### config.mk
export PLATFORM = ihp-sg13g2
export DESIGN_NAME = bypass_regfile
export DESIGN_NICKNAME = d
export VERILOG_FILES = /design/src/rtl/bypass_regfile.sv
export SDC_FILE = /design/constraint.sdc
export NUM_CORES = 2
export LEC_CHECK = 0
export BUFFER_PORTS_ARGS = -buffer_cell sg13g2_buf_2
export CORE_MARGIN = 20
export CORE_UTILIZATION = 56
export DETAILED_ROUTE_END_ITERATION = 16
export PLACE_DENSITY = 0.81
export RECOVER_POWER = 50
export SLEW_MARGIN = 10
export SYNTH_ARGS = -nofsm -noshare
export SYNTH_HDL_FRONTEND = slang
export SYNTH_SLANG_ARGS = --single-unit
### constraint.sdc
create_clock -name clk -period 21.5 [get_ports clk]
set_input_delay 3.225 -clock clk [delete_from_list [all_inputs] [get_ports clk]]
set_output_delay 3.225 -clock clk [all_outputs]
set_load 0.005 [all_outputs]
### src/rtl/bypass_regfile.sv
// bypass_regfile: register file with an in-flight writeback pipeline and an
// operand bypass network. Entries enter stage 0 on issue, advance one stage per
// cycle and commit to the register file from stage DEPTH-1. Late data can be
// attached at stage FILL_STAGE. Read ports return the youngest in-flight value
// or the register file contents, and request a stall when the value is missing.
// Optional macro: BYPASS_REGFILE_BYPASS_EN enables forwarding. When it is left
// undefined, any matching in-flight writer stalls the read port and the read
// data always comes from the register file.
module bypass_regfile #(
    parameter int XLEN       = 32,
    parameter int NREGS      = 32,
    parameter int DEPTH      = 3,
    parameter int NRD        = 2,
    parameter int FILL_STAGE = 1,
    localparam int AW        = $clog2(NREGS)
) (
    input  logic                clk,
    input  logic                rst,
    input  logic                iss_val,
    input  logic                iss_wen,
    input  logic [AW-1:0]       iss_waddr,
    input  logic [XLEN-1:0]     iss_data,
    input  logic                iss_dval,
    input  logic                kill_s0,
    input  logic                fill_val,
    input  logic [XLEN-1:0]     fill_data,
    input  logic [NRD*AW-1:0]   rd_addr,
    output logic [NRD*XLEN-1:0] rd_data,
    output logic [NRD-1:0]      rd_stall,
    output logic                wb_val,
    output logic [AW-1:0]       wb_addr,
    output logic [XLEN-1:0]     wb_data,
    output logic                err
);

    logic [DEPTH-1:0]           val_q, val_d;
    logic [DEPTH-1:0]           wen_q, wen_d;
    logic [DEPTH-1:0]           dval_q, dval_d;
    logic [DEPTH-1:0][AW-1:0]   waddr_q, waddr_d;
    logic [DEPTH-1:0][XLEN-1:0] data_q, data_d;
    logic [NREGS-1:0][XLEN-1:0] rf_q;
    logic                       err_q;
    logic                       fill_hit;
    logic                       commit;

    assign fill_hit = fill_val & val_q[FILL_STAGE] & wen_q[FILL_STAGE] & ~dval_q[FILL_STAGE];
    assign commit   = val_q[DEPTH-1] & wen_q[DEPTH-1] & (waddr_q[DEPTH-1] != '0);

    // Shift chain next state: issue into stage 0, squash on kill, attach late data.
    always_comb begin
        val_d[0]   = iss_val;
        wen_d[0]   = iss_wen;
        waddr_d[0] = iss_waddr;
        data_d[0]  = iss_data;
        dval_d[0]  = iss_dval;
        for (int k = 1; k < DEPTH; k++) begin
            val_d[k]   = val_q[k-1];
            wen_d[k]   = wen_q[k-1];
            waddr_d[k] = waddr_q[k-1];
            data_d[k]  = data_q[k-1];
            dval_d[k]  = dval_q[k-1];
        end
        val_d[1] = val_q[0] & ~kill_s0;
        if (fill_hit) begin
            data_d[FILL_STAGE+1] = fill_data;
            dval_d[FILL_STAGE+1] = 1'b1;
        end
    end

    // Pipeline registers advance unconditionally every cycle.
    always_ff @(posedge clk or posedge rst) begin
        if (rst) begin
            val_q   <= '0;
            wen_q   <= '0;
            dval_q  <= '0;
            waddr_q <= '0;
            data_q  <= '0;
        end else begin
            val_q   <= val_d;
            wen_q   <= wen_d;
            dval_q  <= dval_d;
            waddr_q <= waddr_d;
            data_q  <= data_d;
        end
    end

    // Register file write from the last stage, plus the sticky missing-data flag.
    always_ff @(posedge clk or posedge rst) begin
        if (rst) begin
            rf_q  <= '0;
            err_q <= 1'b0;
        end else if (commit) begin
            rf_q[waddr_q[DEPTH-1]] <= data_q[DEPTH-1];
            if (!dval_q[DEPTH-1]) begin
                err_q <= 1'b1;
            end
        end
    end

    assign wb_val  = commit;
    assign wb_addr = waddr_q[DEPTH-1];
    assign wb_data = data_q[DEPTH-1];
    assign err     = err_q;

    // Read ports: scan oldest to youngest so the lowest matching stage wins.
    always_comb begin
        rd_data  = '0;
        rd_stall = '0;
        for (int i = 0; i < NRD; i++) begin
            rd_data[i*XLEN +: XLEN] = rf_q[rd_addr[i*AW +: AW]];
            for (int k = DEPTH-1; k >= 0; k--) begin
                if (val_q[k] && wen_q[k] && (rd_addr[i*AW +: AW] != '0) &&
                    (waddr_q[k] == rd_addr[i*AW +: AW])) begin
`ifdef BYPASS_REGFILE_BYPASS_EN
                    rd_data[i*XLEN +: XLEN] = data_q[k];
                    rd_stall[i]             = ~dval_q[k];
`else
                    rd_stall[i]             = 1'b1;
`endif
                end
            end
        end
    end

endmodule
==> metrics.txt <==
status complete, but fails checks; failing checks fanout limit; CP dominant cell by count buf_1; clk sinks 1113; Metal3 wire length between 100000 and 150000 um; Root Driver buf_16; Slew HR 0.564; WL Metal4 14200 um; WP data arrival approximately 6700 ps; Comb pwr share 0.080; diode count 0; Syn Nets ~4000; clock share of power 0.365; R2R Path End rf_q[381]; average size of a mapped cell between 20 and 30 sq um; Synth cell types 36; Max Slew Vio Count 0; DR vias around 38000; Hold Path Origin data_d[38]; Metal2 WL roughly 120000 um; DR top layer Metal5; Post-CTS Hold Fix Bufs 0; Pwr per Cell Area around 48 nW/um^2; Worst Hold Path Cells 0; worst path cell trace buf_2 -> buf_1 -> buf_1 -> buf_1 -> buf_1 -> buf_1 -> buf_1 -> buf_1 -> buf_1 -> mux4_1 -> nor2b_1 -> nor3_1 -> nor2_1 -> o21ai_1 -> buf_2; Detailed Place HPWL 178000 um; startpoint types input pin; Sw Pwr roughly 0.94 mW; top-count cell post-synth mux2_1; crit path kind input pin to output port; crit share post-route 0.459; DR WL/cell ~53 um; max_cap viols 0; R2R Setup Slk about 19000 ps; Remaining DRCs 0; overall global routing resource usage 0.133; synthesized flop and latch total around 1100; 1st-pass router iterations 5; Int Pwr between 4 and 5 mW; Hold Fails Final Rpt 0; CP Capture Type output port; leakage about 5600 nW; first-pass GRT wire length 348000 um; Die H between 400 and 500 um; via-per-instance ratio approximately 8.3; worst reg-to-reg path cell count 7; area of the mapped netlist between 100000 and 150000 sq um; clk_skew roughly 12 ps; Finished Cell Area about 120000 sq um; minimum clock period just under 10000 ps; reg-to-reg startpoint wen_q[2]; Die W between 400 and 500 um; Worst Path Max Fanout 8; CTS tree done; storage element area ~55000 sq um; Worst-Skew Late Latency roughly 400 ps; synth-to-layout area growth 6.97%; Reg power frac 0.555; CP peak stage delay 330 ps; largest net degree at the start of global routing 17; Switching Fraction 0.169; synth top area cells dfrbpq_1 50%, mux2_1 21%, mux4_1 15%; Post-DRT Antenna Nets 0; DIE AREA 231000 sq um; Layout Nets 4682; CTS HTree Levels 5; multi-input logic area 45400 sq um; Initial Utilization 0.568; share of layout cells above drive strength 1 0.0857; Port Buffer Count 190; Max Buffers Root-to-Sink 4; Setup TNS Final 0 ps; Slew @ Worst Pin 1090 ps; placed cell area between 100000 and 150000 sq um; data required time of the worst path roughly 18000 ps; worst min path class flop to flop; Fillers ~8400; max-fanout violation count 1; CORE AREA roughly 190000 sq um; Synth Warn # 1; Worst Hold End data_q[38]; crit path max-delay cell type buf_1; Rows approximately 120; vias in the first global route roughly 40000; leading area contributor after synthesis dfrbpq_1; Synth Instances between 3000 and 4000; final WL about 240000 um; DR iter-0 viols just under 3000; RSZ-0062 raised after global routing no; endpoints failing setup 0; Congestion Overflow GR 0; post-synthesis sequential area ratio 0.502; total CTS buffers about 190; Synth Flop Type dfrbpq_1; tap cells 0; initial antenna violation count 1; VDD IR max ~2 mV; Synth top area share 0.502; CTS clk-pin slew, worst paths about 20 ps; fmax between 100 and 150 MHz; post-CTS setup repair buffer count 0; IO Pins 191; Synth top cells by count 1249 x mux2_1, 1113 x dfrbpq_1, 419 x mux4_1, 194 x buf_8, 169 x buf_1; gpl congestion 0.515; CTS resizes 0
## stage by stage
stage	std cells	setup slack, ps	hold slack, ps	utilization	total power, mW
2_1_floorplan	3999	8730	184	-	3.52
3_3_place_gp	4405	11670	184	0.561	3.53
3_5_place_dp	4405	11690	184	0.561	3.54
4_1_cts	4608	11660	188	0.609	5.54
5_1_grt	4608	11460	182	0.608	5.66
6_report	4608	11630	189	0.608	5.56
## flip-flops by register name (all words and copies together) (netlist names)
signal / flops
data_d: 32
data_q: 32
dval_q: 3
err: 1
rf_q: 992
val_q: 3
waddr_d: 10
wb_addr: 5
wb_data: 32
wen_q: 3
## critical path: cells and delay by family
kind | cells | cell delay, ps
muxes | 1 | 220
AOI/OAI and AO/OA | 1 | 280
and+or+nand+nor | 3 | 250
buffers and inverters | 10 | 2650
## layout make-up
type | instances | area share
flip-flops and latches | 1113 | 0.469
inverters | 24 | 0.00119
multi-input cells | 2345 | 0.391
repair buffers | 923 | 0.0605
clock inverters | 1 | 0.0000468
clock buffers | 202 | 0.0788
## power by group through the flow
stage	logic, mW	clock network [mW]	registers [mW]
finish	0.443	2.03	3.09
global placement	0.430	0	3.10
detailed placement	0.437	0	3.11
CTS	0.440	2.02	3.09
floorplan	0.356	0	3.16
global route	0.469	2.10	3.10
## layout by cell type (no fill, tap or decap), types with 3 or more instances in the layout
cell,count
and4_1,3
nand2_1,46
nand4_1,7
nor3_1,32
buf_2,187
buf_1,736
mux2_1,1249
and2_1,5
dfrbpq_1,1113
xnor2_1,11
nor4_1,9
a21o_1,23
a22oi_1,121
a21oi_1,56
nor2b_1,23
o21ai_1,55
or2_1,27
nor2_1,98
nand2b_1,46
nand3_1,18
inv_1,23
xor2_1,15
buf_16,202
mux4_1,419
a221oi_1,74
nand3b_1,4
## kinds of logic after synthesis
group	share of synthesized area
flops	0.502
compound gates	0.0339
simple gates	0.0264
buf+inv	0.0794
xor+xnor	0.00347
mux	0.355
## how the worst max path moves through the flow
stage / startpoint / end / slack, ps
2_1_floorplan: rst / data_d[32] / 8730
3_3_place_gp: rd_addr[0] / rd_data[28] / 11670
3_5_place_dp: rd_addr[0] / rd_data[28] / 11690
4_1_cts: rd_addr[0] / rd_data[28] / 11660
5_1_grt: rd_addr[0] / rd_data[28] / 11460
6_report: rd_addr[0] / rd_data[28] / 11630
## layer usage
metal / vias to the layer above / track usage
Metal3: 1641 / 0.219
Metal1: 17600 / -
Metal5: - / 0.00110
Metal2: 19100 / 0.312
Metal4: 36 / 0.0105
No activity file was read; power rests on OpenSTA's default activity.
